The PDK used here is ASAP7 with modified .lib files: the timing, capacitance and power values were changed, while the .lef, .gds and wire RC files are unchanged. All results below are for the modified .lib, and differ from what the original PDK gives.

**config.mk**
```make
export PLATFORM = asap7
export DESIGN_NAME = pixel_array_ctrl
export DESIGN_NICKNAME = d
export VERILOG_FILES = /design/src/rtl/pixel_array_ctrl.sv
export SDC_FILE = /design/constraint.sdc
export NUM_CORES = 1
export LEC_CHECK = 0
export BC_NLDM_LIB_FILES = /design/modified/asap7sc7p5t_AO_RVT_FF_nldm_211120.lib /design/modified/asap7sc7p5t_INVBUF_RVT_FF_nldm_220122.lib /design/modified/asap7sc7p5t_OA_RVT_FF_nldm_211120.lib /design/modified/asap7sc7p5t_SIMPLE_RVT_FF_nldm_211120.lib /design/modified/asap7sc7p5t_SEQ_RVT_FF_nldm_220123.lib
export BUFFER_PORTS_ARGS = -buffer_cell BUFx2_ASAP7_75t_R
export CAP_MARGIN = 15
export CORE_MARGIN = 0.5
export CORE_UTILIZATION = 60
export CORNER = BC
export CTS_CLUSTER_DIAMETER = 8
export CTS_CLUSTER_SIZE = 25
export DETAILED_ROUTE_END_ITERATION = 10
export PLACE_DENSITY = 0.89
export SKIP_LAST_GASP = 1
export SLEW_MARGIN = 20
export SYNTH_ARGS = -nofsm -noshare
export SYNTH_HDL_FRONTEND = slang
export SYNTH_SLANG_ARGS = --single-unit
```
**constraint.sdc**
```tcl
# times in ps, capacitances in fF
create_clock -name clk -period 380 [get_ports clk]
set_input_delay 38 -clock clk [delete_from_list [all_inputs] [get_ports clk]]
set_output_delay 38 -clock clk [all_outputs]
set_load 1 [all_outputs]
```
**src/rtl/pixel_array_ctrl.sv**
```systemverilog
// Frame sequencer for the four-pixel array: erase, expose, ramp convert, per-pixel readout.
// Outputs are registered decodes of the next state, so there is no combinational path; there is no backpressure and start is ignored while busy.
module pixel_array_ctrl #(
    parameter int C_ERASE   = 5,
    parameter int C_EXPOSE  = 255,
    parameter int C_CONVERT = 255,
    parameter int C_READ    = 5
) (
    input  logic       clk,
    input  logic       reset,
    input  logic       start,
    output logic       erase,
    output logic       expose,
    output logic       convert,
    output logic [3:0] read,
    output logic       data_oe,
    output logic [7:0] data_cnt,
    input  logic [7:0] data_in,
    output logic [7:0] pix_data,
    output logic [1:0] pix_idx,
    output logic       pix_valid,
    output logic       busy,
    output logic       frame_done
);

    typedef enum logic [2:0] {
        S_IDLE,
        S_ERASE,
        S_EXPOSE,
        S_CONVERT,
        S_READ
    } state_t;

    localparam logic [8:0] ERASE_LAST   = 9'(C_ERASE - 1);
    localparam logic [8:0] EXPOSE_LAST  = 9'(C_EXPOSE - 1);
    localparam logic [8:0] CONVERT_LAST = 9'(C_CONVERT - 1);
    localparam logic [8:0] READ_LAST    = 9'(C_READ - 1);

    state_t     state;
    logic [8:0] cnt;
    logic [1:0] pix_sel;

    always_ff @(posedge clk) begin
        if (reset) begin
            state      <= S_IDLE;
            cnt        <= '0;
            pix_sel    <= '0;
            erase      <= 1'b0;
            expose     <= 1'b0;
            convert    <= 1'b0;
            read       <= '0;
            data_oe    <= 1'b0;
            data_cnt   <= '0;
            pix_data   <= '0;
            pix_idx    <= '0;
            pix_valid  <= 1'b0;
            busy       <= 1'b0;
            frame_done <= 1'b0;
        end else begin
            pix_valid  <= 1'b0;
            frame_done <= 1'b0;
            case (state)
                S_IDLE: begin
                    if (start) begin
                        state <= S_ERASE;
                        cnt   <= '0;
                        erase <= 1'b1;
                        busy  <= 1'b1;
                    end
                end
                S_ERASE: begin
                    if (cnt == ERASE_LAST) begin
                        state  <= S_EXPOSE;
                        cnt    <= '0;
                        erase  <= 1'b0;
                        expose <= 1'b1;
                    end else begin
                        cnt <= cnt + 9'd1;
                    end
                end
                S_EXPOSE: begin
                    if (cnt == EXPOSE_LAST) begin
                        state    <= S_CONVERT;
                        cnt      <= '0;
                        expose   <= 1'b0;
                        convert  <= 1'b1;
                        data_oe  <= 1'b1;
                        data_cnt <= '0;
                    end else begin
                        cnt <= cnt + 9'd1;
                    end
                end
                S_CONVERT: begin
                    // data_cnt tracks the phase counter so the ramp code equals the convert cycle index
                    if (cnt == CONVERT_LAST) begin
                        state    <= S_READ;
                        cnt      <= '0;
                        convert  <= 1'b0;
                        data_oe  <= 1'b0;
                        data_cnt <= '0;
                        pix_sel  <= '0;
                        read     <= 4'b0001;
                    end else begin
                        cnt      <= cnt + 9'd1;
                        data_cnt <= data_cnt + 8'd1;
                    end
                end
                S_READ: begin
                    if (cnt == READ_LAST) begin
                        cnt       <= '0;
                        pix_data  <= data_in;
                        pix_idx   <= pix_sel;
                        pix_valid <= 1'b1;
                        if (pix_sel == 2'd3) begin
                            frame_done <= 1'b1;
                            read       <= '0;
                            pix_sel    <= '0;
                            // start seen on the final read cycle chains straight into the next frame
                            if (start) begin
                                state <= S_ERASE;
                                erase <= 1'b1;
                            end else begin
                                state <= S_IDLE;
                                busy  <= 1'b0;
                            end
                        end else begin
                            pix_sel <= pix_sel + 2'd1;
                            read    <= read << 1;
                        end
                    end else begin
                        cnt <= cnt + 9'd1;
                    end
                end
                default: begin
                    state   <= S_IDLE;
                    cnt     <= '0;
                    pix_sel <= '0;
                    erase   <= 1'b0;
                    expose  <= 1'b0;
                    convert <= 1'b0;
                    read    <= '0;
                    data_oe <= 1'b0;
                    busy    <= 1'b0;
                end
            endcase
        end
    end

endmodule

```
**asap7_excerpts/config.mk**
```make
# From asap7/config.mk (excerpt)
# The design's config.mk overrides what is set with ?=.
export DONT_USE_CELLS          = *x1p*_ASAP7* *xp*_ASAP7*
export DONT_USE_CELLS          += SDF* ICG*
export IO_PLACER_H             ?= M4
export IO_PLACER_V             ?= M5
export MIN_ROUTING_LAYER       ?= M2
export MIN_CLK_ROUTING_LAYER   ?= M4
export MAX_ROUTING_LAYER       ?= M7
```
**asap7_excerpts/tech.lef**
```lef
# From asap7/lef/asap7_tech_1x_201209.lef (excerpt)
LAYER M2
  TYPE ROUTING ;
  DIRECTION HORIZONTAL ;
  WIDTH 0.018 ;
  PITCH 0.045 0.036 ;
END M2
LAYER M3
  TYPE ROUTING ;
  DIRECTION VERTICAL ;
  PITCH 0.036 ;
  WIDTH 0.018 ;
END M3
LAYER M4
  TYPE ROUTING ;
  DIRECTION HORIZONTAL ;
  PITCH 0.048 ;
  WIDTH 0.024 ;
END M4
LAYER M5
  TYPE ROUTING ;
  DIRECTION VERTICAL ;
  PITCH 0.048 ;
  WIDTH 0.024 ;
END M5
LAYER M6
  TYPE ROUTING ;
  DIRECTION HORIZONTAL ;
  PITCH 0.064 ;
  WIDTH 0.032 ;
END M6
LAYER M7
  TYPE ROUTING ;
  DIRECTION VERTICAL ;
  PITCH 0.064 ;
  WIDTH 0.032 ;
  TYPE ROUTING ;
  DIRECTION VERTICAL ;
END M7
# From asap7/lef/asap7sc7p5t_28_R_1x_220121a.lef (excerpt)
SITE asap7sc7p5t
  CLASS CORE ;
  SIZE 0.054 BY 0.270 ;
END asap7sc7p5t
```
**asap7_excerpts/setRC.tcl**
```tcl
# From asap7/setRC.tcl (excerpt)
# Resistance in kohm and capacitance in fF, per um of wire. Final timing uses extracted values instead.
set_layer_rc -layer M2 -resistance 4.62311E-02 -capacitance 1.84542E-01
set_layer_rc -layer M3 -resistance 3.63251E-02 -capacitance 1.53955E-01
set_layer_rc -layer M4 -resistance 2.03083E-02 -capacitance 1.89434E-01
set_layer_rc -layer M5 -resistance 1.93005E-02 -capacitance 1.71593E-01
set_layer_rc -layer M6 -resistance 1.18619E-02 -capacitance 1.76146E-01
set_layer_rc -layer M7 -resistance 1.25311E-02 -capacitance 1.47030E-01
set_wire_rc -signal -resistance 3.23151E-02 -capacitance 1.73323E-01
set_wire_rc -clock -resistance 5.13971E-02 -capacitance 1.44549E-01
```
**asap7_excerpts/modified/cells.lib**
```liberty
/* modified .lib (not the original values) */
/* An excerpt, not the whole library; the values are the modified ones that the flow read. Cells:
   for some kinds of gate, the type with the most total area after synthesis (run 1). It also covers
   part of the worst setup path after layout (run 1). Delay tables are given for some arcs of that
   path, cut to the rows and columns near its slews and loads. Of an arc's conditions, only those
   that set its delay on the path are kept. The other tables are samples, cut to their first index
   points. All files have the units and conditions of the first. Everything else is left out. */
/* /design/modified/asap7sc7p5t_AO_RVT_FF_nldm_211120.lib (modified) */
library (asap7sc7p5t_AO_RVT_FF_nldm_211120) {
  delay_model : table_lookup;
  capacitive_load_unit (1,ff);
  leakage_power_unit : "1pW";
  time_unit : "1ps";
  voltage_unit : "1V";
  input_threshold_pct_fall : 50;
  input_threshold_pct_rise : 50;
  nom_voltage : 0.77;
  output_threshold_pct_fall : 50;
  output_threshold_pct_rise : 50;
  slew_lower_threshold_pct_fall : 10;
  slew_lower_threshold_pct_rise : 10;
  slew_upper_threshold_pct_fall : 90;
  slew_upper_threshold_pct_rise : 90;
  lu_table_template (delay_template_7x7_x1) {
    variable_1 : input_net_transition;
    variable_2 : total_output_net_capacitance;
  }
  cell (AO21x1_ASAP7_75t_R) {
    area : 0.08748;
    leakage_power () {
      value : 87.7562;
    }
    pin (Y) {
      direction : output;
      function : "(A1 * A2) + (B)";
      timing () {
        related_pin : "A1";
        timing_sense : positive_unate;
        timing_type : combinational;
        cell_rise (delay_template_7x7_x1) {
          index_1 ("5, 10");
          index_2 ("0.72, 1.44");
          values ( \
            "13.5361, 16.0332", \
            "14.4999, 17.0011" \
          );
        }
      }
    }
    pin (A1) {
      direction : input;
      capacitance : 0.713009;
    }
    pin (A2) {
      direction : input;
      capacitance : 0.729299;
    }
    pin (B) {
      direction : input;
      capacitance : 0.729632;
    }
  }
}
/* /design/modified/asap7sc7p5t_INVBUF_RVT_FF_nldm_220122.lib (modified) */
library (asap7sc7p5t_INVBUF_RVT_FF_nldm_211120) {
  lu_table_template (delay_template_7x7_x1) {
    variable_1 : input_net_transition;
    variable_2 : total_output_net_capacitance;
  }
  cell (BUFx2_ASAP7_75t_R) {
    area : 0.0729;
    leakage_power () {
      value : 71.3225;
    }
    pin (Y) {
      direction : output;
      function : "A";
      timing () {
        related_pin : "A";
        timing_sense : positive_unate;
        timing_type : combinational;
        cell_rise (delay_template_7x7_x1) {
          index_1 ("5, 10, 20");
          index_2 ("1.44, 2.88, 5.76");
          values ( \
            "11.8064, 13.9341, 17.7071", \
            "13.225, 15.3473, 19.1227", \
            "15.7391, 17.8482, 21.6139" \
          );
        }
      }
    }
    pin (A) {
      direction : input;
      capacitance : 0.55396;
    }
  }
  cell (INVx1_ASAP7_75t_R) {
    area : 0.04374;
    leakage_power () {
      value : 39.7918;
    }
    pin (Y) {
      direction : output;
      function : "!A";
      timing () {
        related_pin : "A";
        timing_sense : negative_unate;
        timing_type : combinational;
        cell_rise (delay_template_7x7_x1) {
          index_1 ("5, 10, 20");
          index_2 ("0.72, 1.44");
          values ( \
            "7.10432, 9.80565", \
            "9.12604, 12.1059", \
            "11.9871, 15.9453" \
          );
        }
      }
    }
    pin (A) {
      direction : input;
      capacitance : 0.847808;
    }
  }
}
/* /design/modified/asap7sc7p5t_OA_RVT_FF_nldm_211120.lib (modified) */
library (asap7sc7p5t_OA_RVT_FF_nldm_211120) {
  lu_table_template (delay_template_7x7_x1) {
    variable_1 : input_net_transition;
    variable_2 : total_output_net_capacitance;
  }
  power_lut_template (power_template_7x7_x1) {
    variable_1 : input_transition_time;
    variable_2 : total_output_net_capacitance;
  }
  cell (OA211x2_ASAP7_75t_R) {
    area : 0.11664;
    leakage_power () {
      value : 158.213;
    }
    pin (Y) {
      direction : output;
      function : "(A1 * B * C) + (A2 * B * C)";
      timing () {
        related_pin : "B";
        timing_sense : positive_unate;
        timing_type : combinational;
        when : "(A1 * !A2 * C)";
        cell_rise (delay_template_7x7_x1) {
          index_1 ("10, 20, 40");
          index_2 ("1.44, 2.88");
          values ( \
            "22.8951, 26.0265", \
            "25.2224, 28.3543", \
            "28.8637, 32.0223" \
          );
        }
      }
      internal_power () {
        related_pin : "C";
        when : "(!A1 * A2 * B)";
        rise_power (power_template_7x7_x1) {
          index_1 ("5, 10, 20");
          index_2 ("1.44, 2.88, 5.76");
          values ( \
            "0.128192, 0.131543, 0.136701", \
            "0.127003, 0.130241, 0.135443", \
            "0.125527, 0.128263, 0.129858" \
          );
        }
      }
    }
    pin (A1) {
      direction : input;
      capacitance : 0.681869;
    }
    pin (A2) {
      direction : input;
      capacitance : 0.718728;
    }
    pin (B) {
      direction : input;
      capacitance : 0.550641;
    }
    pin (C) {
      direction : input;
      capacitance : 0.563549;
    }
  }
}
/* /design/modified/asap7sc7p5t_SIMPLE_RVT_FF_nldm_211120.lib (modified) */
library (asap7sc7p5t_SIMPLE_RVT_FF_nldm_250407) {
  lu_table_template (delay_template_7x7) {
    variable_1 : input_net_transition;
    variable_2 : total_output_net_capacitance;
  }
  power_lut_template (power_template_7x7) {
    variable_1 : input_transition_time;
    variable_2 : total_output_net_capacitance;
  }
  cell (AND3x1_ASAP7_75t_R) {
    area : 0.08748;
    cell_leakage_power : 82.5373;
    leakage_power () {
      value : 82.5373;
    }
    pin (Y) {
      direction : output;
      function : "(A * B * C)";
      timing () {
        related_pin : "A";
        timing_sense : positive_unate;
        timing_type : combinational;
        cell_rise (delay_template_7x7) {
          index_1 ("5, 10, 20");
          index_2 ("0.72, 1.44, 2.88");
          values ( \
            "14.912, 17.3356, 21.474", \
            "16.1008, 18.5109, 22.6429", \
            "18.4573, 20.8801, 25.0251" \
          );
        }
      }
    }
    pin (A) {
      direction : input;
      capacitance : 0.607589;
    }
    pin (B) {
      direction : input;
      capacitance : 0.569576;
    }
    pin (C) {
      direction : input;
      capacitance : 0.600238;
    }
  }
  cell (NAND2x1_ASAP7_75t_R) {
    area : 0.08748;
    cell_leakage_power : 96.3901;
    leakage_power () {
      value : 96.3901;
    }
    pin (Y) {
      direction : output;
      function : "(!A) + (!B)";
      timing () {
        related_pin : "B";
        timing_sense : negative_unate;
        timing_type : combinational;
        cell_rise (delay_template_7x7) {
          index_1 ("80, 160");
          index_2 ("0.72, 1.44, 2.88");
          values ( \
            "18.4321, 23.2999, 30.991", \
            "26.1112, 32.374, 42.6167" \
          );
        }
        cell_fall (delay_template_7x7) {
          index_1 ("40, 80");
          index_2 ("5.76, 11.52");
          values ( \
            "25.6223, 38.1742", \
            "32.5608, 48.9113" \
          );
        }
      }
      internal_power () {
        related_pin : "B";
        rise_power (power_template_7x7) {
          index_1 ("5, 10, 20");
          index_2 ("0.72, 1.44");
          values ( \
            "0.150215, 0.164234", \
            "0.137005, 0.149168", \
            "0.132335, 0.139611" \
          );
        }
      }
    }
    pin (A) {
      direction : input;
      capacitance : 1.41346;
    }
    pin (B) {
      direction : input;
      capacitance : 1.41552;
    }
  }
  cell (NOR2x1_ASAP7_75t_R) {
    area : 0.08748;
    cell_leakage_power : 55.5062;
    leakage_power () {
      value : 55.5062;
    }
    pin (Y) {
      direction : output;
      function : "(!A * !B)";
      timing () {
        related_pin : "A";
        timing_sense : negative_unate;
        timing_type : combinational;
        cell_rise (delay_template_7x7) {
          index_1 ("5, 10");
          index_2 ("0.72, 1.44");
          values ( \
            "8.9924, 11.496", \
            "10.6076, 13.1912" \
          );
        }
      }
    }
    pin (A) {
      direction : input;
      capacitance : 1.19838;
    }
    pin (B) {
      direction : input;
      capacitance : 1.21461;
    }
  }
  cell (OR2x2_ASAP7_75t_R) {
    area : 0.08748;
    pin (Y) {
      direction : output;
      function : "(A) + (B)";
      timing () {
        related_pin : "B";
        timing_sense : positive_unate;
        timing_type : combinational;
        cell_fall (delay_template_7x7) {
          index_1 ("40, 80");
          index_2 ("2.88, 5.76, 11.52");
          values ( \
            "25.0943, 28.8603, 35.4616", \
            "30.9374, 34.7958, 41.4404" \
          );
        }
      }
    }
    pin (A) {
      direction : input;
      capacitance : 0.637272;
    }
    pin (B) {
      direction : input;
      capacitance : 0.634967;
    }
  }
  cell (OR3x1_ASAP7_75t_R) {
    area : 0.08748;
    cell_leakage_power : 74.9909;
    leakage_power () {
      value : 74.9909;
    }
    pin (Y) {
      direction : output;
      function : "(A) + (B) + (C)";
      timing () {
        related_pin : "C";
        timing_sense : positive_unate;
        timing_type : combinational;
        cell_fall (delay_template_7x7) {
          index_1 ("10, 20, 40");
          index_2 ("11.52, 23.04, 46.08");
          values ( \
            "43.6667, 67.7203, 115.619", \
            "45.2079, 69.2427, 117.15", \
            "47.8315, 71.8847, 119.787" \
          );
        }
      }
    }
    pin (A) {
      direction : input;
      capacitance : 0.725601;
    }
    pin (B) {
      direction : input;
      capacitance : 0.680638;
    }
    pin (C) {
      direction : input;
      capacitance : 0.717357;
    }
  }
  cell (XNOR2x2_ASAP7_75t_R) {
    area : 0.16038;
    cell_leakage_power : 213.024;
    leakage_power () {
      value : 213.024;
    }
    pin (Y) {
      direction : output;
      function : "(A * B) + (!A * !B)";
      timing () {
        related_pin : "A";
        timing_sense : non_unate;
        timing_type : combinational;
        cell_rise (delay_template_7x7) {
          index_1 ("5, 10, 20");
          index_2 ("1.44, 2.88, 5.76");
          values ( \
            "18.2471, 20.2424, 23.8247", \
            "19.2638, 21.2639, 24.8426", \
            "21.0434, 23.0409, 26.6288" \
          );
        }
      }
    }
    pin (A) {
      direction : input;
      capacitance : 1.08224;
    }
    pin (B) {
      direction : input;
      capacitance : 1.01434;
    }
  }
}
/* /design/modified/asap7sc7p5t_SEQ_RVT_FF_nldm_220123.lib (modified) */
library (asap7sc7p5t_SEQ_RVT_FF_nldm_220123) {
  lu_table_template (delay_template_7x7) {
    variable_1 : input_net_transition;
    variable_2 : total_output_net_capacitance;
  }
  power_lut_template (passive_power_template_7x1) {
    variable_1 : input_transition_time;
  }
  cell (DFFHQNx1_ASAP7_75t_R) {
    area : 0.2916;
    leakage_power () {
      value : 146.177;
    }
    pin (QN) {
      direction : output;
      function : "IQN";
      timing () {
        related_pin : "CLK";
        timing_sense : non_unate;
        timing_type : rising_edge;
        cell_rise (delay_template_7x7) {
          index_1 ("10, 20, 40");
          index_2 ("5.76, 11.52");
          values ( \
            "54.2735, 70.5643", \
            "56.9046, 73.1807", \
            "60.6877, 76.9636" \
          );
        }
      }
    }
    pin (CLK) {
      direction : input;
      capacitance : 0.699493;
      internal_power () {
        when : "(!D * !QN)";
        fall_power (passive_power_template_7x1) {
          index_1 ("5, 10");
          values ( \
            "0.664244, 0.658882" \
          );
        }
      }
    }
    pin (D) {
      direction : input;
      capacitance : 0.832609;
    }
    ff (IQN,IQNN) {
      clocked_on : "CLK";
      next_state : "!D";
    }
  }
}
```
# results with the modified .lib
Cells and area after synthesis (run 1), for the excerpt's cell types
{"cell": "DFFHQNx1", "count": 42, "total_area_um2": 12.247}
{"cell": "OA211x2", "count": 22, "total_area_um2": 2.566}
{"cell": "NAND2x1", "count": 25, "total_area_um2": 2.187}
{"cell": "AO21x1", "count": 24, "total_area_um2": 2.100}
{"cell": "INVx1", "count": 44, "total_area_um2": 1.925}
{"cell": "OR3x1", "count": 15, "total_area_um2": 1.312}
{"cell": "NOR2x1", "count": 13, "total_area_um2": 1.137}
{"cell": "AND3x1", "count": 12, "total_area_um2": 1.050}
{"cell": "BUFx2", "count": 13, "total_area_um2": 0.948}
{"cell": "OR2x2", "count": 7, "total_area_um2": 0.612}
{"cell": "XNOR2x2", "count": 2, "total_area_um2": 0.321}
{"cell": "other types (21)", "count": 59, "total_area_um2": 6.794}
{"cell": "total", "count": 278, "total_area_um2": 33.199}

Slew, load and delay along the final worst setup path (run 1)
Loads are pin plus wire capacitance. Wire resistance can move a delay away from a plain table lookup.
{"block": "layout_path_start", "kind": "register to register", "launch_clock_arrival_ps": 40.2}
{"cell": "DFFHQNx1", "arc": "CLK to QN", "edges": "rise to rise", "wire_delay_in_ps": 0.0, "input_transition_ps": 34.3, "load_fF": 10.68, "cell_delay_ps": 73.2}
{"cell": "NAND2x1", "arc": "B to Y", "edges": "rise to fall", "wire_delay_in_ps": 0.9, "input_transition_ps": 74.2, "load_fF": 6.79, "cell_delay_ps": 34.0}
{"cell": "OR2x2", "arc": "B to Y", "edges": "fall to fall", "wire_delay_in_ps": 0.8, "input_transition_ps": 48.8, "load_fF": 6.24, "cell_delay_ps": 30.6}
{"cell": "OR3x1", "arc": "C to Y", "edges": "fall to fall", "wire_delay_in_ps": 0.3, "input_transition_ps": 19.0, "load_fF": 25.72, "cell_delay_ps": 72.2}
{"cell": "NAND2x1", "arc": "B to Y", "edges": "fall to rise", "wire_delay_in_ps": 4.8, "input_transition_ps": 126.4, "load_fF": 0.64, "cell_delay_ps": 22.3}
{"cell": "OA211x2", "arc": "B to Y", "edges": "rise to rise", "wire_delay_in_ps": 0.1, "input_transition_ps": 24.3, "load_fF": 1.03, "cell_delay_ps": 25.1}
{"block": "layout_path_end", "t_arrival_ps": 304.5, "required_time_ps": 409.3, "path_slack_ps": 104.8}

# results with the modified .lib
==> summary.txt, run 1 <==
Die
  • Horizontal extent of the die: ~8.4 um
  • Initial standard-cell utilization of the core: approximately three fifths
  • Die area: 71.2 um^2
  • Number of standard-cell rows in the floorplan: 27
  • Y dimension of the die: between 8 and 9 um
  • I/O pin count: 40
  • Core outline area: between 50 and 60 um^2

Pwr
  • Peak supply drop: 0.00321 V
  • Leak Pwr: roughly 26 nW
  • PwrDens: between 10000 and 15000 mW/mm^2

Setup path
  • Category of the worst setup path capture point: register
  • Dominant cell type by count on the critical path: NAND2x1_ASAP7_75t_R
  • Worst Path Arrival: a little over 300 ps
  • Category of the worst setup path launch point: register
  • Worst Path Max Fanout: 22
  • Setup CP Type: register to register
  • CP cell instances: NAND2x1, OR2x2, OR3x1, NAND2x1, OA211x2
  • CP Buf/Inv Count: 0
  • Slowest cell on crit path: DFFHQNx1_ASAP7_75t_R
  • Required time at the worst-slack endpoint: between 400 and 500 ps
  • Largest incremental delay on the critical path: ~73 ps
  • Family with the most delay on the worst path: simple AND/OR/NAND/NOR gates

Detailed routing
  • Via-per-instance ratio: about 6.8
  • M3 wire length: roughly 280 um
  • Drc violations: 0
  • M4 Routed Length: between 50 and 60 um
  • Routed Wire Length: between 500 and 600 um
  • Drt first-iter violations: 67
  • Routed via count: ~2500
  • Total iterations of the first detailed-routing run: 4
  • Number of nets still failing antenna checks after routing: 0
  • Average wire per cell in the routed design: between 1.5 and 2 um
  • Routed M2 length: 217 um

Clocking
  • Deepest level of the CTS H-tree: 2
  • Number of hold buffers added after cts: 0
  • Clock transition time at the flip-flop clock pins of the worst setup and hold paths: 34 ps
  • Number of buffers inserted during clock tree synthesis: 5
  • # clock sinks: 42
  • CTS tree: built
  • Later-pin clock latency in the skew report: 40 ps
  • CTS resizes: 0
  • Clk Tree Root Cell: BUFx2_ASAP7_75t_R
  • Buffer levels on the longest clock path: 2
  • Post-CTS setup buffers: 0

Outcome
  • Outcome: finished, final reports clean

Final layout
  • Post-route insts no fill: roughly 360
  • Final standard cell utilization of the core: between 60% and 70%
  • Antenna cells: 0
  • Final nets: between 300 and 400
  • Layout Cell Area excl Fill: approximately 37 um^2
  • Synth-to-Final Area Change: 11.8%
  • Layout cell share with drive strength beyond 1: 33.0%
  • Fillcell total: between 300 and 400

GRT
  • Total GRT Usage: 10.3%
  • Number of global-route vias before repair: about 2200
  • GR M2 Demand/Resource: between 20% and 30%
  • M3 routing resource usage after global routing: 21.0%
  • Gr busiest metal: M2
  • Pin count of the biggest net entering global routing: 23
  • Global-route wire length before repair: about 930 um
  • Grt total ovfl: 0
  • M4 usage in global routing: between 2 and 3%

Timing
  • Transition at the pin with the smallest max-transition slack: between 100 and 150 ps
  • Final worst-path cycle share: approximately 72%
  • Aggregate negative setup slack: 0 ps
  • Pins over their slew limit: 0
  • Number of setup violations in the final report: 0
  • Max Clock Skew: between 5 and 6 ps
  • Final Hold Viols: 0
  • Worst rel slew slack: between 50% and 60%
  • Minimum clock period: ~280 ps
  • Max Fclk: between 3000 and 4000 MHz
  • Unrepaired setup endpoints after global routing: no
  • Minimum setup slack in the final design: 105 ps

Placed design
  • Cell area after placement: around 36 um^2
  • GP Congestion: ~0.54
  • Detailed placement HPWL: 414 um
  • Worst-case setup slack after placement: ~110 ps
  • Port Buffers: 39
  • Cell count after placement: roughly 360

Synthesis
  • Share of the synthesized area in the top cell type: 36.9%
  • Number of distinct library cell variants in the gate-level netlist after synthesis: 32
  • Mapped cell area: about 33 um^2
  • Dominant cell by count in the synthesized netlist: INVx1_ASAP7_75t_R
  • YS warnings: 1
  • Proportion of synthesized chip area in sequential cells: 36.9%
  • Primary FF master, synth: DFFHQNx1_ASAP7_75t_R
  • Cell types occupying the most area after synthesis: DFFHQNx1_ASAP7_75t_R 37%, OA211x2_ASAP7_75t_R 7.7%, NAND2x1_ASAP7_75t_R 6.6%
  • Number of synthesized register bits: 42
  • Synthesized area per cell: roughly 0.12 um^2
  • Library cell occupying the most area in the post-synthesis netlist: DFFHQNx1_ASAP7_75t_R
  • Syn Nets: around 290
  • Mapped Cells: roughly 280
  • Async set or reset register ratio after synthesis: 0%
  • Most frequent cells after synthesis: 44 x INVx1_ASAP7_75t_R, 42 x DFFHQNx1_ASAP7_75t_R, 25 x NAND2x1_ASAP7_75t_R, 24 x AO21x1_ASAP7_75t_R, 22 x OA211x2_ASAP7_75t_R

Run
  • Number of max-capacitance violations reported: 0

Hold path
  • Tightest Hold Check Type: input port to register
==> metal layers <==
layer  part of all wire [%]  vias up
M1                        -      997
M2                       38     1295
M3                       50      139
M4                      9.6       22
M5                      2.1        0
M6                        0        0
M7                        0        -
==> flip-flops by register name (all words and copies together) (netlist names) <==
register / cells
cnt: 9
data_cnt: 8
pix_data: 8
read: 4
state: 3
pix_idx: 2
pix_sel: 2
busy: 1
data_oe: 1
erase: 1
expose: 1
frame_done: 1
pix_valid: 1
==> power by group <==
part / internal (mW) / switching (mW)
Sequential: 0.167 / 0.0175
Combinational: 0.0489 / 0.0886
Clock: 0.0403 / 0.0681
Total: 0.256 / 0.174
==> logic make-up (layout without fill, tap and decap cells) <==
kind of cell / after synthesis / after routing / share of synthesized area, %
XOR/XNOR: 4 / 4 / 1.93
flip-flops: 42 / 42 / 36.9
AND/OR/NAND/NOR: 97 / 97 / 26.5
buffers and inverters: 62 / 93 / 10.2
AO/OA/AOI/OAI: 73 / 73 / 24.4
==> path summary, 6_finish.rpt <==
check,depth (start not counted),slack (ps),startpoint,end
hold reg to reg,2,51,cnt[6]$_SDFFE_PP0P_,cnt[6]$_SDFFE_PP0P_
setup reg to reg,5,105,state[1]$_SDFFE_PP0P_,pix_data[5]$_SDFFE_PP0P_
setup / recovery,5,105,state[1]$_SDFFE_PP0P_,pix_data[5]$_SDFFE_PP0P_
hold / removal,2,18,data_in[7],pix_data[7]$_SDFFE_PP0P_
==> per-stage QoR <==
step | power (mW) | hold slack [ps]
2_1_floorplan | 0.311 | 47.7
3_3_place_gp | 0.325 | 49.2
3_5_place_dp | 0.327 | 49.7
4_1_cts | 0.430 | 17.6
5_1_grt | 0.442 | 16.6
6_report | 0.430 | 17.8
==> cell type report <==
class / count / area [um^2] / area share [%]
Sequential cell: 42 / 12.2 / 33.0
Clock buffer: 7 / 0.714 / 1.93
Inverter: 44 / 1.92 / 5.19
Timing Repair Buffer: 41 / 3.02 / 8.13
Clock inverter: 1 / 0.0729 / 0.196
Tap cell: 54 / 1.57 / 4.24
Multi-Input combinational cell: 174 / 17.6 / 47.3
==> layout by cell type, fill, tap and decap left out, types with 5 or more instances in the layout <==
| master | n |
|---|---|
| AND2x2_ASAP7_75t_R | 11 |
| AND3x1_ASAP7_75t_R | 12 |
| AO21x1_ASAP7_75t_R | 24 |
| AOI21x1_ASAP7_75t_R | 5 |
| BUFx2_ASAP7_75t_R | 44 |
| DFFHQNx1_ASAP7_75t_R | 42 |
| INVx1_ASAP7_75t_R | 44 |
| NAND2x1_ASAP7_75t_R | 25 |
| NOR2x1_ASAP7_75t_R | 13 |
| OA211x2_ASAP7_75t_R | 22 |
| OAI21x1_ASAP7_75t_R | 9 |
| OR2x2_ASAP7_75t_R | 7 |
| OR3x1_ASAP7_75t_R | 15 |
No activity file was read; power rests on OpenSTA's default activity.
==> inputs of run 2 (changes only) <==
--- a/config.mk
+++ b/config.mk
@@ -5,16 +5,17 @@
 export SDC_FILE = /design/constraint.sdc
 export NUM_CORES = 1
 export LEC_CHECK = 0
+export ABC_AREA = 1
 export BC_NLDM_LIB_FILES = /design/modified/asap7sc7p5t_AO_RVT_FF_nldm_211120.lib /design/modified/asap7sc7p5t_INVBUF_RVT_FF_nldm_220122.lib /design/modified/asap7sc7p5t_OA_RVT_FF_nldm_211120.lib /design/modified/asap7sc7p5t_SIMPLE_RVT_FF_nldm_211120.lib /design/modified/asap7sc7p5t_SEQ_RVT_FF_nldm_220123.lib
 export BUFFER_PORTS_ARGS = -buffer_cell BUFx2_ASAP7_75t_R
 export CAP_MARGIN = 15
 export CORE_MARGIN = 0.5
-export CORE_UTILIZATION = 60
+export CORE_UTILIZATION = 58
 export CORNER = BC
 export CTS_CLUSTER_DIAMETER = 8
 export CTS_CLUSTER_SIZE = 25
 export DETAILED_ROUTE_END_ITERATION = 10
-export PLACE_DENSITY = 0.89
+export PLACE_DENSITY = 0.86
 export SKIP_LAST_GASP = 1
 export SLEW_MARGIN = 20
 export SYNTH_ARGS = -nofsm -noshare
==> constraint.sdc (replaced) <==
# times in ps, capacitances in fF
create_clock -name clk -period 277 [get_ports clk]
set_input_delay 27.7 -clock clk [delete_from_list [all_inputs] [get_ports clk]]
set_output_delay 27.7 -clock clk [all_outputs]
set_load 1 [all_outputs]
# results with the modified .lib
==> run 2 against run 1 <==
Sequential share of layout area fell by 3.4 points. Combinational power rose by 93%. Clock-buffer cell count rose by 1. Setup slack got worse by 65 ps. Synthesized area rose by 11%. Largest power group is now combinational cells.
==> summary.txt, run 2 <==
Outcome
  • Outcome: finished, final reports clean

Timing
  • Final worst-path cycle share: 85.8% (+13 points)
  • Max Clock Skew: 4.40 ps (-0.660 ps)
  • Minimum clock period: 238 ps (-37.5 ps)
  • Final Hold Viols: 0 (unchanged)
  • Aggregate negative setup slack: 0 ps (unchanged)
  • Unrepaired setup endpoints after global routing: no
  • Pins over their slew limit: 0 (unchanged)
  • Number of setup violations in the final report: 0 (unchanged)
  • Minimum setup slack in the final design: 39.3 ps (-65.5 ps)
  • Worst rel slew slack: 77.6% (+24 points)
  • Max Fclk: 4210 MHz (+16%)
  • Transition at the pin with the smallest max-transition slack: 71.7 ps (-76.0 ps)

Clocking
  • CTS resizes: 0 (unchanged)
  • Clk Tree Root Cell: BUFx2_ASAP7_75t_R
  • Buffer levels on the longest clock path: 2 (unchanged)
  • Number of buffers inserted during clock tree synthesis: 5 (unchanged)
  • # clock sinks: 42 (unchanged)
  • Post-CTS setup buffers: 0 (unchanged)
  • Later-pin clock latency in the skew report: 39 ps (about the same)
  • CTS tree: built
  • Clock transition time at the flip-flop clock pins of the worst setup and hold paths: 33 ps (about the same)
  • Deepest level of the CTS H-tree: 2 (unchanged)
  • Number of hold buffers added after cts: 0 (unchanged)

Setup path
  • Category of the worst setup path launch point: register
  • FF-to-FF Start: state[0]$_SDFFE_PP0P_
  • Required time at the worst-slack endpoint: 306 ps (-103 ps)
  • Worst Path Max Fanout: 10 (-55%)
  • Source of the critical timing path: state[0]$_SDFFE_PP0P_
  • Category of the worst setup path capture point: register
  • Setup CP Type: register to register
  • Worst Path Arrival: 267 ps (-38 ps)

Detailed routing
  • Number of nets still failing antenna checks after routing: 0 (unchanged)
  • Total iterations of the first detailed-routing run: 3 (-1)
  • M4 Routed Length: 37 um (-31%)
  • Routed via count: 2395 (-2.4%)
  • Via-per-instance ratio: 6.22 (-7.9%)
  • Routed Wire Length: 560 um (-0.88%)
  • Drc violations: 0 (unchanged)
  • Average wire per cell in the routed design: 1.45 um (-6.5%)
  • Routed M2 length: 229 um (+5.5%)
  • Drt first-iter violations: 60 (-10%)
  • M3 wire length: 276 um (-1.4%)

Synthesis
  • Mapped Cells: 291 (+4.7%)
  • Library cell occupying the most area in the post-synthesis netlist: DFFHQNx1_ASAP7_75t_R
  • YS warnings: 1 (unchanged)
  • Async set or reset register ratio after synthesis: 0% (unchanged)
  • Proportion of synthesized chip area in sequential cells: 33.4% (-3.5 points)
  • Synthesized area per cell: 0.126 um^2 (+5.6%)
  • Number of distinct library cell variants in the gate-level netlist after synthesis: 39 (+22%)
  • Syn Nets: 302 (+4.5%)
  • Cell types occupying the most area after synthesis: DFFHQNx1_ASAP7_75t_R 33%, AND2x2_ASAP7_75t_R 6.0%, AOI21x1_ASAP7_75t_R 5.4%
  • Primary FF master, synth: DFFHQNx1_ASAP7_75t_R
  • Most frequent cells after synthesis: 45 x INVx1_ASAP7_75t_R, 42 x DFFHQNx1_ASAP7_75t_R, 25 x AND2x2_ASAP7_75t_R, 19 x AND3x1_ASAP7_75t_R, 17 x AOI21x1_ASAP7_75t_R
  • Share of the synthesized area in the top cell type: 33.4% (-3.5 points)
  • Number of synthesized register bits: 42 (unchanged)
  • Mapped cell area: 36.7 um^2 (+11%)
  • Dominant cell by count in the synthesized netlist: INVx1_ASAP7_75t_R

Placed design
  • Detailed placement HPWL: 434 um (+4.8%)
  • GP Congestion: 0.525 (-2.6%)
  • Port Buffers: 39 (unchanged)
  • Worst-case setup slack after placement: 45.8 ps (-65.4 ps)

Die
  • Core outline area: 61.7 um^2 (+14%)
  • Y dimension of the die: 8.96 um (+6.1%)
  • Die area: 80.2 um^2 (+13%)
  • Initial standard-cell utilization of the core: 59.5% (-2.1 points)
  • I/O pin count: 40 (unchanged)
  • Horizontal extent of the die: 8.96 um (+6.1%)
  • Number of standard-cell rows in the floorplan: 29 (+7.4%)

GRT
  • Pin count of the biggest net entering global routing: 30 (+30%)
  • Grt total ovfl: 0 (unchanged)
  • Number of global-route vias before repair: 2272 (+4.7%)
  • Global-route wire length before repair: 960 um (+3.7%)
  • Total GRT Usage: 9.33% (-0.99 points)

Final layout
  • Fillcell total: 327 (+7.2%)
  • Sequential cell area: 12.2 um^2 (unchanged)
  • Top reg by flops: cnt
  • Most common library cell in the layout ignoring fill and taps: INVx1_ASAP7_75t_R
  • Synth-to-Final Area Change: 12.7%
  • Largest regs: cnt x9, data_cnt x8, pix_data x8
  • Area taken by multi-input logic gates: 20.0 um^2 (+14%)
  • Largest register FFs: 9 (unchanged)
  • Most frequent cells in the layout: 45 x INVx1_ASAP7_75t_R, 44 x BUFx2_ASAP7_75t_R, 42 x DFFHQNx1_ASAP7_75t_R, 25 x AND2x2_ASAP7_75t_R, 19 x AND3x1_ASAP7_75t_R
  • Layout cell share with drive strength beyond 1: 41.9% (+8.9 points)
  • Antenna cells: 0 (unchanged)
  • Final nets: 337 (+5.6%)

Pwr
  • Peak supply drop: 0.00536 V (+67%)
  • PwrDens: 18300 mW/mm^2 (+58%)
  • Leak Pwr: 32.7 nW (+28%)

Run
  • Number of max-capacitance violations reported: 0 (unchanged)

Hold path
  • Tightest Hold Check Type: input port to register
  • HP Start: reset
run 2: worst paths after layout:
kind / slack (ps) / end / depth (start not counted)
min: 14 / state[0]$_SDFFE_PP0P_ / 2
min reg2reg: 50 / busy$_SDFFE_PP0P_ / 2
max reg2reg: 39 / state[0]$_SDFFE_PP0P_ / 8
max: 39 / state[0]$_SDFFE_PP0P_ / 8
run 2: worst max-delay path: stages (launching register included):
cell	delay (ps)
DFFHQNx1_ASAP7_75t_R	68
AND2x4_ASAP7_75t_R	30
NAND2x2_ASAP7_75t_R	9
BUFx3_ASAP7_75t_R	20
NOR2x2_ASAP7_75t_R	24
NOR2x2_ASAP7_75t_R	23
INVx4_ASAP7_75t_R	13
OR4x1_ASAP7_75t_R	27
AOI21x1_ASAP7_75t_R	11
run 2: power breakdown:
| part | switching [mW] | total, mW | internal (mW) |
|---|---|---|---|
| clock | 0.0969 | 0.228 | 0.131 |
| combinational | 0.171 | 0.265 | 0.0941 |
| sequential | 0.0281 | 0.262 | 0.234 |
| total | 0.296 | 0.755 | 0.459 |
run 2: layout make-up:
| class | count | area share (%) |
|---|---|---|
| tap | 58 | 4.09 |
| inverter | 51 | 6.70 |
| sequential | 42 | 29.6 |
| multi-input combinational | 183 | 48.3 |
| timing repair buffer | 43 | 7.72 |
| clock buffer | 8 | 3.56 |
run 2: cells by family after synthesis:
kind of cell,count (synthesis),share of synthesized area (%)
AO/OA/AOI/OAI,65,20.3
XOR/XNOR,4,1.75
buffers and inverters,66,12.2
flip-flops,42,33.4
AND/OR/NAND/NOR,114,32.4
run 2: metrics by stage:
step	util, %	std cells	hold slack (ps)	power (mW)	cell area [um^2]
floorplan	-	291	36.7	0.514	36.7
global placement	64.6	377	48.2	0.531	39.9
detailed placement	64.6	377	49.4	0.534	39.9
CTS	67.0	385	13.9	0.755	41.4
global route	67.0	385	12.8	0.776	41.4
finish	67.0	385	14.3	0.755	41.4
run 2: routing by layer:
metal	part of all wire (%)	track usage [%]	up-vias
M1	-	-	1010
M6	0	0	0
M7	0	0	-
M5	3.0	2.80	0
M3	49	18.3	99
M4	6.6	2.36	27
M2	41	21.9	1259
==> inputs of run 3 (changes only) <==
--- a/config.mk
+++ b/config.mk
@@ -5,17 +5,16 @@
 export SDC_FILE = /design/constraint.sdc
 export NUM_CORES = 1
 export LEC_CHECK = 0
-export ABC_AREA = 1
 export BC_NLDM_LIB_FILES = /design/modified/asap7sc7p5t_AO_RVT_FF_nldm_211120.lib /design/modified/asap7sc7p5t_INVBUF_RVT_FF_nldm_220122.lib /design/modified/asap7sc7p5t_OA_RVT_FF_nldm_211120.lib /design/modified/asap7sc7p5t_SIMPLE_RVT_FF_nldm_211120.lib /design/modified/asap7sc7p5t_SEQ_RVT_FF_nldm_220123.lib
 export BUFFER_PORTS_ARGS = -buffer_cell BUFx2_ASAP7_75t_R
 export CAP_MARGIN = 15
-export CORE_MARGIN = 0.5
-export CORE_UTILIZATION = 58
+export CORE_MARGIN = 2
+export CORE_UTILIZATION = 57
 export CORNER = BC
 export CTS_CLUSTER_DIAMETER = 8
 export CTS_CLUSTER_SIZE = 25
 export DETAILED_ROUTE_END_ITERATION = 10
-export PLACE_DENSITY = 0.86
+export PLACE_DENSITY = 0.85
 export SKIP_LAST_GASP = 1
 export SLEW_MARGIN = 20
 export SYNTH_ARGS = -nofsm -noshare
# results with the modified .lib
==> run 3 against run 2 <==
Clock-buffer cell count down 2. Fmax up 0.45%. Non-clock buffer count up 3. Via count up 2.3%. Power down 19%.
==> summary.txt, run 3 (synthesized netlist as in run 1, its figures left out) <==
Outcome
  • Outcome: finished, final reports clean

Setup path
  • Required time at the worst-slack endpoint: 316 ps (+10 ps)
  • Largest incremental delay on the critical path: 56 ps (-12 ps)
  • Worst Path Arrival: 276 ps (+9 ps)
  • Category of the worst setup path launch point: register
  • Slowest cell on crit path: OR5x1_ASAP7_75t_R
  • Family with the most delay on the worst path: compound AO/OA/AOI/OAI gates
  • Setup CP Type: register to register
  • Worst Path Max Fanout: 9 (-1)
  • Category of the worst setup path capture point: register
  • CP Buf/Inv Count: 0 (-2)
  • CP cell instances: OR3x1, OR5x1, AO21x2, AO21x1, AO33x2

Clocking
  • Buffer levels on the longest clock path: 2 (unchanged)
  • CTS resizes: 0 (unchanged)
  • Later-pin clock latency in the skew report: 41 ps (about the same)
  • # clock sinks: 42 (unchanged)
  • Deepest level of the CTS H-tree: 2 (unchanged)
  • CTS tree: built
  • Number of hold buffers added after cts: 0 (unchanged)
  • Clk Tree Root Cell: BUFx2_ASAP7_75t_R
  • Number of buffers inserted during clock tree synthesis: 5 (unchanged)
  • Post-CTS setup buffers: 0 (unchanged)
  • Clock transition time at the flip-flop clock pins of the worst setup and hold paths: 35 ps (+2 ps)

Detailed routing
  • Via-per-instance ratio: 6.66 (+7.1%)
  • Routed Wire Length: 614 um (+9.6%)
  • Average wire per cell in the routed design: 1.67 um (+15%)
  • Routed via count: 2451 (+2.3%)
  • Number of nets still failing antenna checks after routing: 0 (unchanged)
  • Drc violations: 0 (unchanged)
  • Drt first-iter violations: 109 (+82%)
  • Total iterations of the first detailed-routing run: 4 (+1)

Hold path
  • Tightest Hold Check Type: input port to register

GRT
  • Total GRT Usage: 5.63% (-3.7 points)
  • Number of global-route vias before repair: 2189 (-3.7%)
  • Global-route wire length before repair: 1.01 mm (+5.4%)
  • Grt total ovfl: 0 (unchanged)
  • Pin count of the biggest net entering global routing: 23 (-23%)

Timing
  • Transition at the pin with the smallest max-transition slack: 72.0 ps (+0.327 ps)
  • Final worst-path cycle share: 85.4% (-0.39 points)
  • Aggregate negative setup slack: 0 ps (unchanged)
  • Max Fclk: 4230 MHz (+0.45%)
  • Pins over their slew limit: 0 (unchanged)
  • Max Clock Skew: 4.82 ps (+0.422 ps)
  • Minimum clock period: 237 ps (-1.07 ps)
  • Number of setup violations in the final report: 0 (unchanged)
  • Unrepaired setup endpoints after global routing: no
  • Final hold slack: 7.41 ps (-6.89 ps)
  • Final Hold Viols: 0 (unchanged)
  • Worst rel slew slack: 77.5% (-0.10 points)

Pwr
  • Leak Pwr: 26.4 nW (-19%)
  • Peak supply drop: 0.00455 V (-15%)
  • PwrDens: 16300 mW/mm^2 (-11%)

Die
  • I/O pin count: 40 (unchanged)
  • Horizontal extent of the die: 11.6 um (+30%)
  • Y dimension of the die: 11.6 um (+30%)
  • Die area: 135 um^2 (+69%)
  • Initial standard-cell utilization of the core: 60.2% (+0.77 points)
  • Number of standard-cell rows in the floorplan: 27 (-6.9%)
  • Core outline area: 55.1 um^2 (-11%)

Run
  • Number of max-capacitance violations reported: 0 (unchanged)

Placed design
  • GP Congestion: 0.550 (+4.9%)
  • Port Buffers: 39 (unchanged)
  • Detailed placement HPWL: 465 um (+7.2%)

Final layout
  • Synth-to-Final Area Change: 13.6%
  • Most frequent cells in the layout: 44 x INVx1_ASAP7_75t_R, 44 x BUFx2_ASAP7_75t_R, 42 x DFFHQNx1_ASAP7_75t_R, 25 x NAND2x1_ASAP7_75t_R, 24 x AO21x1_ASAP7_75t_R
  • Largest regs: cnt x9, data_cnt x8, pix_data x8
  • Antenna cells: 0 (unchanged)
  • Top reg by flops: cnt
  • Largest register FFs: 9 (unchanged)
  • Fillcell total: 301 (-8.0%)
  • Final nets: 324 (-3.9%)
  • Layout cell share with drive strength beyond 1: 34.1% (-7.8 points)
==> run 3: where the power goes <==
group	switching (mW)	internal, mW
clock network	0.100	0.0684
logic	0.132	0.0708
registers	0.0149	0.229
==> run 3: stage by stage <==
stage                     util, %  std cells  worst slack [ps]  total power, mW  cell area [um^2]
after floorplan                 -        278              55.8            0.427              33.2
after global placement       66.7        360              43.0            0.452              36.8
after detailed placement     66.7        360              41.3            0.452              36.8
after CTS                    68.4        368              41.9            0.616              37.7
after global routing         68.4        368              35.4            0.633              37.7
final                        68.4        368              40.4            0.615              37.7
==> run 3: path summary, 6_finish.rpt <==
path | startpoint | end | slack, ps | depth (start not counted)
worst min-delay path | data_in[6] | pix_data[6]$_SDFFE_PP0P_ | 7 | 2
worst max-delay path | cnt[5]$_SDFFE_PP0P_ | data_cnt[7]$_SDFFE_PP0P_ | 40 | 5
worst min register to register | busy$_SDFFE_PP0P_ | busy$_SDFFE_PP0P_ | 52 | 2
worst max register to register | cnt[5]$_SDFFE_PP0P_ | data_cnt[7]$_SDFFE_PP0P_ | 40 | 5
==> run 3: cell type report <==
class | instances | area, um^2 | share of cell area, %
Clock inverter | 2 | 0.146 | 0.387
Timing Repair Buffer | 46 | 3.46 | 9.16
Sequential cell | 42 | 12.2 | 32.5
Tap cell | 54 | 1.57 | 4.18
Multi-Input combinational cell | 174 | 17.6 | 46.6
Clock buffer | 6 | 0.802 | 2.13
Inverter | 44 | 1.92 | 5.10
==> run 3: metal layers <==
metal / GRT usage, % / routed length, um
M6: 0 / 0
M2: 13.4 / 260
M5: 1.57 / 16
M4: 2.14 / 59
M7: 0 / 0
M3: 10.3 / 277
